**src/rtl/spi_byte_engine.sv**
```systemverilog
// spi_byte_engine: SPI mode-0 master that shifts one byte out on MOSI and one in from MISO per request
module spi_byte_engine #(
    parameter int HALF_PERIOD = 4,
    parameter int CNT_W       = 8
) (
    input  logic       CLK,
    input  logic       RST,
    input  logic       getByte,
    input  logic [7:0] sndData,
    input  logic       MISO,
    output logic       BUSY,
    output logic [7:0] RxData,
    output logic       SCLK,
    output logic       MOSI
);
    typedef enum logic [1:0] {IDLE, SETUP, HIGH} state_t;
    localparam logic [CNT_W-1:0] LAST = CNT_W'(HALF_PERIOD - 1);
    state_t state, state_nx;
    logic [CNT_W-1:0] cnt, cnt_nx;
    logic [2:0] bits, bits_nx;
    logic [6:0] tx, tx_nx;
    logic [7:0] rx, rx_nx, rx_data_nx;
    logic busy_nx, sclk_nx, mosi_nx;
    // The accepting edge loads the byte and counts as the first SCLK-low cycle, so BUSY spans 16 half-periods
    always_comb begin
        state_nx   = state;
        cnt_nx     = cnt;
        bits_nx    = bits;
        tx_nx      = tx;
        rx_nx      = rx;
        rx_data_nx = RxData;
        busy_nx    = BUSY;
        sclk_nx    = SCLK;
        mosi_nx    = MOSI;
        case (state)
            IDLE: if (getByte) begin
                state_nx = SETUP;
                tx_nx    = sndData[6:0];
                mosi_nx  = sndData[7];
                busy_nx  = 1'b1;
                cnt_nx   = '0;
                bits_nx  = '0;
            end
            SETUP: if (cnt == LAST) begin
                cnt_nx   = '0;
                sclk_nx  = 1'b1;
                rx_nx    = {rx[6:0], MISO};
                state_nx = HIGH;
            end else cnt_nx = cnt + 1'b1;
            HIGH: if (cnt == LAST) begin
                cnt_nx  = '0;
                sclk_nx = 1'b0;
                if (bits == 3'd7) begin
                    mosi_nx    = 1'b0;
                    rx_data_nx = rx;
                    busy_nx    = 1'b0;
                    state_nx   = IDLE;
                end else begin
                    tx_nx    = {tx[5:0], 1'b0};
                    mosi_nx  = tx[6];
                    bits_nx  = bits + 3'd1;
                    state_nx = SETUP;
                end
            end else cnt_nx = cnt + 1'b1;
            default: state_nx = IDLE;
        endcase
    end
    // All state and outputs are registered; reset drops everything at once, discarding any partial byte
    always_ff @(posedge CLK or negedge RST) begin
        if (!RST) begin
            state  <= IDLE;
            cnt    <= '0;
            bits   <= '0;
            tx     <= '0;
            rx     <= '0;
            RxData <= '0;
            BUSY   <= 1'b0;
            SCLK   <= 1'b0;
            MOSI   <= 1'b0;
        end else begin
            state  <= state_nx;
            cnt    <= cnt_nx;
            bits   <= bits_nx;
            tx     <= tx_nx;
            rx     <= rx_nx;
            RxData <= rx_data_nx;
            BUSY   <= busy_nx;
            SCLK   <= sclk_nx;
            MOSI   <= mosi_nx;
        end
    end
endmodule

```
**config.mk**
```make
export PLATFORM = ihp-sg13g2
export DESIGN_NAME = spi_byte_engine
export DESIGN_NICKNAME = d
export VERILOG_FILES = /design/src/rtl/spi_byte_engine.sv
export SDC_FILE = /design/constraint.sdc
export NUM_CORES = 1
export LEC_CHECK = 0
export BUFFER_PORTS_ARGS = -buffer_cell sg13g2_buf_2
export CELL_PAD_IN_SITES_DETAIL_PLACEMENT = 1
export CELL_PAD_IN_SITES_GLOBAL_PLACEMENT = 2
export CORE_MARGIN = 30
export CORE_UTILIZATION = 40
export DETAILED_ROUTE_END_ITERATION = 10
export PLACE_DENSITY = 0.79
export SETUP_SLACK_MARGIN = 0.15
export SLEW_MARGIN = 20
export SYNTH_ARGS = -nofsm -noshare
export SYNTH_HDL_FRONTEND = slang
export SYNTH_SLANG_ARGS = --single-unit
```
**constraint.sdc**
```tcl
create_clock -name CLK -period 1.3 [get_ports CLK]
set_input_delay 0.13 -clock CLK [delete_from_list [all_inputs] [get_ports CLK]]
set_output_delay 0.13 -clock CLK [all_outputs]
set_load 0.005 [all_outputs]
```
# [Word level (Yosys, flattened, before mapping)]
# Index checks and enable logic that the tools add are counted.
[classes] n_addsub=2 eq_ne=9 muxes=27 n_reduce_logical=13
[op_table] operator="two-way mux 7 bit" count=3
[op_table] operator="two-way mux 8 bit" count=2
[op_table] operator="one-hot mux 8 bit (2 select lines)" count=1
[op_table] operator="one-hot mux 7 bit (2 select lines)" count=1
[op_table] operator="AND reduction 3 bit" count=4
[op_table] operator="inequality test 2 bit, second input constant" count=5
[op_table] operator="two-way mux 1 bit" count=9
[op_table] operator="two-way mux 3 bit" count=3
[op_table] operator="adder 8 x 1 -> 8 bit, second input constant" count=1
[op_table] operator="equality test 8 x 2 -> 1 bit, second input constant" count=1
[op_table] operator="AND reduction 4 bit" count=2
[op_table] operator="two-way mux 2 bit" count=3
[op_table] operator="one-hot mux 1 bit (2 select lines)" count=3
[op_table] operator="one-hot mux 2 bit (3 select lines)" count=1
[op_table] operator="one-hot mux 3 bit (2 select lines)" count=1
[op_table] operator="nonzero test 2 bit" count=3
[op_table] operator="AND reduction 2 bit" count=2
[op_table] operator="adder 3 x 1 -> 3 bit, second input constant" count=1
[op_table] operator="equality test 3 bit, second input constant" count=1
[op_table] operator="equality test 2 x 1 -> 1 bit, second input constant" count=1
[op_table] operator="equality test 2 bit, second input constant" count=1
[op_table] operator="logical NOT 2 bit" count=1
[op_table] operator="OR reduction 2 bit" count=1
[totals] regBits=39 out_inout_bits=11 word_cells=60

# [Depth between registers and ports, before layout]
# Gate-level depths: netlist of run 1.
[depth] word_depth=4 mapped_depth=6 ltp_nobuf=4

# [Worst setup path before layout of run 1]
# Ideal clock, no wire load.
[synth_timing] kind="reg2reg" start="register state[0]" end="register tx[1]" setup_time_ns=0.122 arrival_time_ns=1.000 slack_ns=0.178 path_stages_with_launch=6 path_buffers=1 period_less_slack_ns=1.122 path_cell_list="dfrbpq_1 buf_8 nand2b_2 or4_1 a21oi_2 mux2_1"
[synth_via] elab_chain_cells=3 elab_cells_between_ends=8 cone_classes="4 x eq/ne; 1 x mux; 3 x reduce/logical"
[synth_lines] element="start: declaration" line="18" source="state_t state, state_nx;"
[synth_lines] element="start signal: assignment" line="81" source="state <= state_nx;"
[synth_lines] element="equality test 2 bit / logical NOT 2 bit (equally long branches)" line="35" source="case (state)"
[synth_lines] element="inequality test 2 bit (no source line) / nonzero test 2 bit (equally long branches)"
[synth_lines] element="AND reduction 4 bit (no source line)"
[synth_lines] element="end signal: assignment" line="84" source="tx <= tx_nx;"
[synth_lines] element="end: declaration" line="21" source="logic [6:0] tx, tx_nx;"
# Parallel ways exist; a longest one is shown, timed or not.
# A chain may end at the register's enable or synchronous reset.

# [Worst setup path in the final report of run 1]
[layout_timing] start="register cnt[4]" end="register tx[2]"
[layout_via] elab_chain_cells=3
[layout_lines] element="start: declaration" line="19" source="logic [CNT_W-1:0] cnt, cnt_nx;"
[layout_lines] element="start signal: assignment" line="82" source="cnt <= cnt_nx;"
[layout_lines] element="equality test 8 x 2 -> 1 bit" line="50" source="HIGH: if (cnt == LAST) begin"
[layout_lines] element="inequality test 2 bit (no source line)"
[layout_lines] element="AND reduction 4 bit (no source line)"
# No other way between the ends.

==> impl_results.md, run 1 <==
* Status: complete, no violations
* Slew @ Worst Pin at 233 ps
* HPWL Detailed at between 4000 and 5000 um
* CP Launch Point: cnt[4]
* # DRC at 0
* CTS buffer count at 9
* Critical Path AT at roughly 1300 ps
* CTS sink count at 39
* Filler instances at 555
* Htree depth at 3
* I/O pin total at 23
* Setup_tns at 0 ps
* Routability cong. at around 0.48
* Max Slew Vio Count at 0
* Final setup vio count at 0
* Seq/Total Area, Yosys at between 50% and 60%
* Row cnt at 24
* DR iter-0 viols at 65
* Hold Path Class: input pin to flop
* Number of nets in the layout at between 200 and 300
* Post-synthesis sequential element count at 39
* Hold Buf Count CTS at 0
* Skew final at about 3.2 ps
* Worst setup EP type: flop
* Tcrit/Tclk final at between 90 and 100%
* Post-synthesis cell type count at 28
* CP max FO at 8
* Wl on Metal2 at 4070 um
* Pwr Total at about 3700 uW
* PD cells at approximately 900 mW/mm^2
* Top Metal Used: Metal4
* Critical path class: flop to flop
* Largest net degree at the start of global routing at 9
* Critical path required time at about 1400 ps
* First-pass GRT wire length at approximately 10000 um
* Vias per cell at roughly 6.3
* Clk slew on worst S/H paths at ~40 ps
* HP Start: sndData[0]
* Final wirelength at approximately 6700 um
* Reg2Reg Launch Point: cnt[4]
* N_taps at 0
* Die area at around 0.023 mm^2
* Leakage power at approximately 0.27 uW
* Most frequent cells in the layout: 36 x dfrbpq_1, 30 x buf_2, 29 x buf_1
* DR WL Metal4 at roughly 140 um
* Via count at approximately 1500
* Synth warn at 1
* Ratio of cells with drive above 1 in the final layout at approximately 23%
* Final period demand of the worst path at between 1000 and 1500 ps
* Routed wl Metal3 at 2490 um
* Top cell type's share of synthesized area at between 50% and 60%
* Ant. Diodes at 0
* Synth Area per Inst at 19.7 um^2
* Initial antenna violation count at 0
* Max_cap viols at 0
* Max-fanout violation count at 0
* Fmax at ~0.85 GHz
* Crit start category: flop
* Hold Fails Final Rpt at 0
* Clock latency on the worst-skew pair at 220 ps
* Post-DRT Antenna Nets at 0
* Ys flop type: dfrbpq_1
* Die Wd at around 150 um
* Port Buf Inserts at 22
* CTS tree: built
* Cells after Synth at roughly 180
* Core area at ~0.0084 mm^2
* First drt pass iteration count at 4
* Vias in the first global route at around 1500
* Syn Std Cell Area at 0.00344 mm^2
* GRT Overall Usage at under 10%
* VDD IR-drop max at between 5000 and 6000 uV
* Most common cell after layout, fill and taps aside: dfrbpq_1
* RSZ-0062 raised after global routing: yes
* CTS root buf: buf_4
* Post-DP Area at 0.00375 mm^2
* Synth top area cells: dfrbpq_1 56%, mux2_1 14%, nand2_1 3.0%
* Finished Cell Area at roughly 0.0040 mm^2
* Final core occ at around half
* Maximum root-to-sink buffer count at 2
* Mapped Nets at 187
* Starting Density at about two fifths
* Per-cell routed wire length at about 28 um
* Grt total ovfl at 0
* Area Growth Syn to Fin at 17.5%
* Yosys top cell by area: dfrbpq_1
* Worst slew margin at approximately nine tenths
* Height of the chip at 153 um
==> worst paths after layout <==
| check | endpoint | slack, ps | depth (start not counted) |
|---|---|---|---|
| worst max-delay path | tx[2] | 120 | 5 |
| worst min-delay path | tx[0] | 70 | 3 |
| worst max register to register | tx[2] | 120 | 5 |
| worst min register to register | bits[2] | 300 | 2 |
| max in group asynchronous | RxData[1] | 770 | 3 |
| min in group asynchronous | tx[0] | 120 | 1 |
==> state kept, by name, indices dropped and copies added (netlist names), 2 cells and up <==
name and count:
RxData 8, cnt 8, rx 8, tx 7, bits 3, state 2
==> cells by family (layout without fill, tap and decap cells) <==
| logic type | count (synthesis) | count (layout) | share of synthesized area [%] |
|---|---|---|---|
| simple gates | 62 | 62 | 16.2 |
| buf+inv | 17 | 81 | 4.85 |
| flops | 39 | 39 | 55.5 |
| mux | 27 | 27 | 14.2 |
| xor+xnor | 2 | 2 | 0.844 |
| compound gates | 28 | 28 | 8.33 |
==> report_power, final <==
| group | total, uW | internal [uW] | switching (uW) |
|---|---|---|---|
| clock network | 518 | 256 | 262 |
| logic | 1030 | 524 | 503 |
| registers | 2160 | 2030 | 127 |
| total | 3700 | 2810 | 891 |
==> per-layer routing <==
layer | up-vias | GRT usage, %
Metal5 | - | 0
Metal4 | 0 | 0
Metal3 | 40 | 5.21
Metal2 | 696 | 10.3
Metal1 | 774 | -
==> stage by stage <==
stage          setup slack [ps]  instances  hold slack, ps
4_1_cts                     147        226            65.9
5_1_grt                    85.6        239            81.4
6_report                    117        239            74.4
3_5_place_dp               76.0        214             293
2_1_floorplan               178        175             226
3_3_place_gp                132        214             287
==> cells in the mapped netlist (all sizes together), types with 3 or more instances <==
cell type  instances
inv                8
nand3b             3
a21oi             10
nor4               3
dfrbpq            39
nand4              3
or2                3
nor2              13
nand3              5
mux2              27
nor2b              6
nand2             14
nand2b             4
o21ai             11
a221oi             3
and2               3
buf                9
==> final cells by class <==
| cell class | instances | area (um^2) | share of cell area, % |
|---|---|---|---|
| Inverter | 8 | 43.5 | 1.08 |
| Sequential cell | 39 | 1920 | 47.4 |
| Clock inverter | 1 | 5.44 | 0.135 |
| Clock buffer | 9 | 131 | 3.23 |
| Timing Repair Buffer | 63 | 559 | 13.8 |
| Multi-Input combinational cell | 119 | 1390 | 34.3 |
==> critical path, cell delays in order, from the launching register on <==
cell and delay (ps):
dfrbpq_1 190, or4_1 260, or4_1 250, a21oi_2 100, buf_8 110, mux2_1 160
==> what timing repair did <==
item                       4_1_cts  5_1_grt
gates cloned                     0        0
resized for setup                4       13
pin swaps                        2        5
setup endpoints to repair       24       29
setup buffers                    2       13
No activity file was read; power rests on OpenSTA's default activity.
==> inputs of run 2 (changes only) <==
--- a/config.mk
+++ b/config.mk
@@ -15,3 +15,2 @@
 export SETUP_SLACK_MARGIN = 0.15
-export SLEW_MARGIN = 20
 export SYNTH_ARGS = -nofsm -noshare
==> constraint.sdc (replaced) <==
create_clock -name CLK -period 1.3 [get_ports CLK]
set_input_delay 0.26 -clock CLK [delete_from_list [all_inputs] [get_ports CLK]]
set_output_delay 0.26 -clock CLK [all_outputs]
set_load 0.005 [all_outputs]
==> run 2 against run 1 <==
Effect of this change: first-iteration DRC count down 48%; die area unchanged; clock power down 0.8%; worst setup slack better by 44 ps; critical path depth unchanged; non-clock buffer count down 4; utilization up 0.26 points; sequential power about the same; combinational power about the same; largest power group unchanged; highest routed layer unchanged.
==> impl_results.md, run 2 (same netlist as run 1, synthesis figures left out) <==
* CTS sink count at 39 (unchanged)
* Setup_tns at 0 ps (unchanged)
* CTS root buf: buf_4
* Final std cells w/o fill at 235 (-1.7%)
* Seq pwr share at 59.0% (+0.7 points)
* Final core occ at 48.6% (+0.26 points)
* Skew final at 9.60 ps (+6.36 ps)
* Hold Path Class: input pin to flop
* Die area at 0.0233 mm^2 (unchanged)
* Final period demand of the worst path at 1140 ps (-44.3 ps)
* Final wirelength at 6720 um (+0.43%)
* Per-cell routed wire length at 28.6 um (+2.1%)
* Most common cell after layout, fill and taps aside: dfrbpq_1
* Hold Buf Count CTS at 0 (unchanged)
* Cell-internal power at 2810 uW (-0.23%)
* Max-fanout violation count at 0 (unchanged)
* PD cells at 909 mW/mm^2 (-0.80%)
* Sw Share at 24.0% (-0.034 points)
* DR iter-0 viols at 34 (-48%)
* Area Growth Syn to Fin at 18.1%
* NetSw at 888 uW (-0.41%)
* N_taps at 0 (unchanged)
* First drt pass iteration count at 4 (unchanged)
* Largest net degree at the start of global routing at 9 (unchanged)
* Final setup vio count at 0 (unchanged)
* Max Slew Vio Count at 0 (unchanged)
* Placed instance count at 214 (unchanged)
* RSZ-0062 raised after global routing: yes
* Largest registers: RxData (8), cnt (8), rx (8)
* Worst slew margin at 90.7% (about the same)
* Port Buf Inserts at 22 (unchanged)
* Post-DP Area at 0.00375 mm^2 (about the same)
* Logic gate share of total power at 27.1% (-0.6 points)
* Core area at 0.00836 mm^2 (unchanged)
* First-pass GRT wire length at 10300 um (+4.8%)
* Initial antenna violation count at 0 (unchanged)
* Row cnt at 24 (unchanged)
* Clk slew on worst S/H paths at 40 ps (about the same)
* CTS tree: built
* Pwr Total at 3690 uW (-0.27%)
* Critical Path AT at 1250 ps (-40 ps)
* Hold Fails Final Rpt at 0 (unchanged)
* Status: complete, no violations
* Clock latency on the worst-skew pair at 230 ps (about the same)
* Critical path class: flop to flop
* Tcrit/Tclk final at 87.6% (-3.4 points)
* Height of the chip at 153 um (unchanged)
* Worst setup EP type: flop
* Finished Cell Area at 0.00406 mm^2 (+0.54%)
* Crit start category: flop
* Filler instances at 561 (+1.1%)
* VDD IR-drop max at 5520 uV (+2.8%)
* Grt total ovfl at 0 (unchanged)
* Post-DRT Antenna Nets at 0 (unchanged)
* Fmax at 0.878 GHz (+3.9%)
* I/O pin total at 23 (unchanged)
* HPWL Detailed at 5030 um (+1.5%)
* CTS buffer count at 9 (unchanged)
* Via count at 1467 (-2.8%)
* Vias per cell at 6.24 (-1.2%)
* Ratio of cells with drive above 1 in the final layout at 23.4% (+0.81 points)
* Vias in the first global route at 1561 (+3.9%)
* Routability cong. at 0.483 (about the same)
* Die Wd at 153 um (unchanged)
* Leakage power at 0.268 uW (-0.34%)
* Htree depth at 3 (unchanged)
* Starting Density at 41.1% (unchanged)
* Most frequent cells in the layout: 36 x dfrbpq_1, 28 x buf_2, 27 x mux2_1
* Number of nets in the layout at 248 (-1.6%)
* CP max FO at 8 (unchanged)
* Clock power frac at 13.9% (about the same)
* Ant. Diodes at 0 (unchanged)
* Max_cap viols at 0 (unchanged)
* Critical path required time at 1410 ps (about the same)
* Slew @ Worst Pin at 232 ps (-0.582 ps)
* GRT Overall Usage at 3.99% (+0.25 points)
* # DRC at 0 (unchanged)
* Maximum root-to-sink buffer count at 2 (unchanged)
[run 2: cell count changes in the layout (fill, tap and decap cells not counted), moves of 2 or more]
cell,delta
buf_2,-2
nor4_1,-2
buf_8,+2
buf_1,-5
nor4_2,+2
[run 2: metrics by stage]
stage               hold WS [ps]  setup slack (ps)
global route                 214               122
CTS                          199               151
floorplan                    270               178
global placement             284               122
detailed placement           294              80.3
finish                       210               161
[run 2: final timing paths]
| check | start | to | slack [ps] | depth (start not counted) |
|---|---|---|---|---|
| worst min register to register | bits[2] | bits[2] | 310 | 2 |
| max in group asynchronous | RST | RxData[3] | 700 | 3 |
| min in group asynchronous | RST | bits[1] | 270 | 1 |
| worst min-delay path | sndData[0] | tx[0] | 210 | 3 |
| worst max register to register | cnt[7] | tx[1] | 160 | 5 |
| worst max-delay path | cnt[7] | tx[1] | 160 | 5 |
[run 2: area by class of cell]
class | instances | area (um^2) | area share [%]
inverter | 8 | 43.5 | 1.07
clock inverter | 1 | 5.44 | 0.134
clock buffer | 9 | 131 | 3.22
timing repair buffer | 59 | 566 | 13.9
sequential | 39 | 1920 | 47.2
multi-input combinational | 119 | 1400 | 34.5
[run 2: timing repair]
action	in CTS	in global routing
gates cloned	0	0
pin swaps	5	3
setup endpoints to repair	26	25
setup buffers	7	4
gates resized for setup	6	13
[run 2: metal layers]
metal / routed length (um) / part of all wire (%) / vias to the layer above / global-route usage (%)
Metal2: 4110 / 61 / 688 / 11.0
Metal5: 0 / 0 / - / 0
Metal1: - / - / 767 / -
Metal4: 102 / 1.5 / 0 / 0.134
Metal3: 2510 / 37 / 12 / 5.48
[run 2: worst max-delay path, stage by stage (launching register included)]
cell and delay (ps):
dfrbpq_2 210, or4_1 250, or4_1 210, a21oi_2 90
buf_8 110, mux2_1 160
[run 2: power groups by stage]
| stage | sequential (uW) | clock [uW] | combinational, uW |
|---|---|---|---|
| after global placement | 2180 | 0 | 896 |
| after detailed placement | 2190 | 0 | 931 |
| after global routing | 2200 | 570 | 1090 |
| final | 2180 | 514 | 1000 |
| after CTS | 2170 | 534 | 971 |
| after floorplan | 2140 | 0 | 722 |
==> inputs of run 3 (changes only) <==
Settings changed: CORE_MARGIN 30 to not set, CORE_UTILIZATION 40 to 34, PLACE_DENSITY 0.79 to 0.68.
==> run 3 against run 2 <==
Effect of this change: non-clock buffer count grew 2; critical path type unchanged; highest routed layer unchanged; global-route usage grew 1.2 points; clock power is essentially flat.
==> impl_results.md, run 3 (same netlist as run 1, synthesis figures left out) <==
* Hold Fails Final Rpt at 0 (unchanged)
* Final core occ at 41.1% (-7.5 points)
* Critical Path AT at 1250 ps (about the same)
* Clk slew on worst S/H paths at 40 ps (about the same)
* Crit start category: flop
* Critical path class: flop to flop
* GRT Overall Usage at 5.23% (+1.2 points)
* HP Start: sndData[0]
* VDD IR-drop max at 4420 uV (-20%)
* PD cells at 919 mW/mm^2 (+1.1%)
* Vias per cell at 6.12 (-1.9%)
* Most common cell after layout, fill and taps aside: dfrbpq_1
* HPWL Detailed at 4990 um (-0.86%)
* Maximum root-to-sink buffer count at 2 (unchanged)
* Logic gate share of total power at 27.9% (+0.8 points)
* Starting Density at 34.9% (-6.3 points)
* CTS tree: built
* Hold Buf Count CTS at 0 (unchanged)
* Slew @ Worst Pin at 244 ps (+11.6 ps)
* CTS sink count at 39 (unchanged)
* Ant. Diodes at 0 (unchanged)
* Hold Path Class: input pin to flop
* Final period demand of the worst path at 1140 ps (+0.691 ps)
* Status: complete, no violations
* Initial antenna violation count at 0 (unchanged)
* Vias in the first global route at 1553 (-0.51%)
* DR WL Metal4 at 7 um (-93%)
* First drt pass iteration count at 4 (unchanged)
* Worst setup EP type: flop
* # DRC at 0 (unchanged)
* RSZ-0062 raised after global routing: yes
* CTS buffer count at 9 (unchanged)
* Number of nets in the layout at 250 (+0.81%)
* Height of the chip at 136 um (-11%)
* Die area at 0.0184 mm^2 (-21%)
* FF+latch area at 0.00191 mm^2 (about the same)
* Pwr Total at 3720 uW (+0.77%)
* First-pass GRT wire length at 10200 um (-0.83%)
* Routability cong. at 0.473 (-2.2%)
* Clock latency on the worst-skew pair at 230 ps (about the same)
* Area occupied by multi-input gates at 0.00139 mm^2 (-0.78%)
* Row cnt at 26 (+8.3%)
* Leakage power at 0.362 uW (+35%)
* CP Launch Point: cnt[6]
* Max_cap viols at 0 (unchanged)
* CTS root buf: buf_4
* Finished Cell Area at 0.00405 mm^2 (-0.31%)
* Fmax at 0.877 GHz (about the same)
* Post-DRT Antenna Nets at 0 (unchanged)
* DR iter-0 viols at 64 (+88%)
* Grt total ovfl at 0 (unchanged)
* Routed wl Metal3 at 2800 um (+12%)
* Largest net degree at the start of global routing at 9 (unchanged)
* Largest registers: RxData (8), cnt (8), rx (8)
* Cell-internal power at 2820 uW (+0.50%)
* Die Wd at 136 um (-11%)
* Clock power frac at 13.8% (about the same)
* Final wirelength at 6670 um (-0.73%)
* NetSw at 902 uW (+1.6%)
* Skew final at 3.97 ps (-5.64 ps)
* Most frequent cells in the layout: 37 x dfrbpq_1, 32 x buf_2, 27 x mux2_1
* Htree depth at 3 (unchanged)
* Tcrit/Tclk final at 87.7% (about the same)
* Area Growth Syn to Fin at 17.7%
* Critical path required time at 1410 ps (about the same)
* Max Slew Vio Count at 0 (unchanged)
* Reg2Reg Launch Point: cnt[6]
* N_taps at 0 (unchanged)
* Ratio of cells with drive above 1 in the final layout at 22.8% (-0.62 points)
* Filler instances at 679 (+21%)
* Core area at 0.00986 mm^2 (+18%)
* Sw Share at 24.2% (+0.20 points)
* Max-fanout violation count at 0 (unchanged)
* I/O pin total at 23 (unchanged)
* Via count at 1451 (-1.1%)
* Final setup vio count at 0 (unchanged)
* Worst slew margin at 90.3% (-0.46 points)
* Port Buf Inserts at 22 (unchanged)
* Seq pwr share at 58.2% (-0.8 points)
* Per-cell routed wire length at 28.2 um (-1.6%)
* Post-DP Area at 0.00373 mm^2 (-0.39%)
* Wl on Metal2 at 3870 um (-5.9%)
* CP max FO at 7 (-1)
* Setup_tns at 0 ps (unchanged)
==> run 3: cell types whose count changed in the layout (fill, tap and decap cells not counted), sizes merged <==
cell / delta
buf: +2
==> run 3: final timing paths <==
path                                  end  slack, ps  cells past startpoint
max in group asynchronous       RxData[1]        640                      3
worst max register to register      tx[4]        160                      5
worst max-delay path                tx[4]        160                      5
min in group asynchronous           rx[4]        280                      1
worst min-delay path                tx[0]        220                      3
worst min register to register       MOSI        290                      2
==> run 3: timing repair <==
item / in CTS / in global routing
setup buffers: 3 / 9
setup endpoints to repair: 26 / 33
pin swaps: 2 / 7
gates resized for setup: 3 / 13
==> run 3: power by group through the flow <==
| stage | Combinational (uW) | Sequential [uW] | Clock, uW |
|---|---|---|---|
| floorplan | 722 | 2140 | 0 |
| global placement | 915 | 2170 | 0 |
| detailed placement | 933 | 2180 | 0 |
| CTS | 981 | 2160 | 534 |
| global route | 1130 | 2190 | 588 |
| finish | 1040 | 2170 | 515 |
==> run 3: layout make-up <==
class / instances / area share, %
sequential: 39 / 47.3
clock buffer: 9 / 3.23
timing repair buffer: 61 / 14.0
multi-input combinational: 119 / 34.3
inverter: 8 / 1.08
clock inverter: 1 / 0.134
==> run 3: routing by layer <==
layer | up-vias | track usage [%] | part of all wire [%]
Metal2 | 681 | 13.6 | 58
Metal5 | - | 0 | 0
Metal3 | 2 | 8.01 | 42
Metal4 | 0 | 0 | 0.10
Metal1 | 768 | - | -
==> run 3: through the flow <==
step	std cells	hold WS, ps	setup WS, ps
floorplan	175	270	178
global placement	215	282	125
detailed placement	215	288	91.0
CTS	228	205	118
global route	237	194	112
finish	237	217	160
==> run 3: critical path: stages (launching register included) <==
cell      delay, ps
dfrbpq_2        190
or4_1           230
or4_1           240
a21oi_2         100
buf_8           110
mux2_1          160
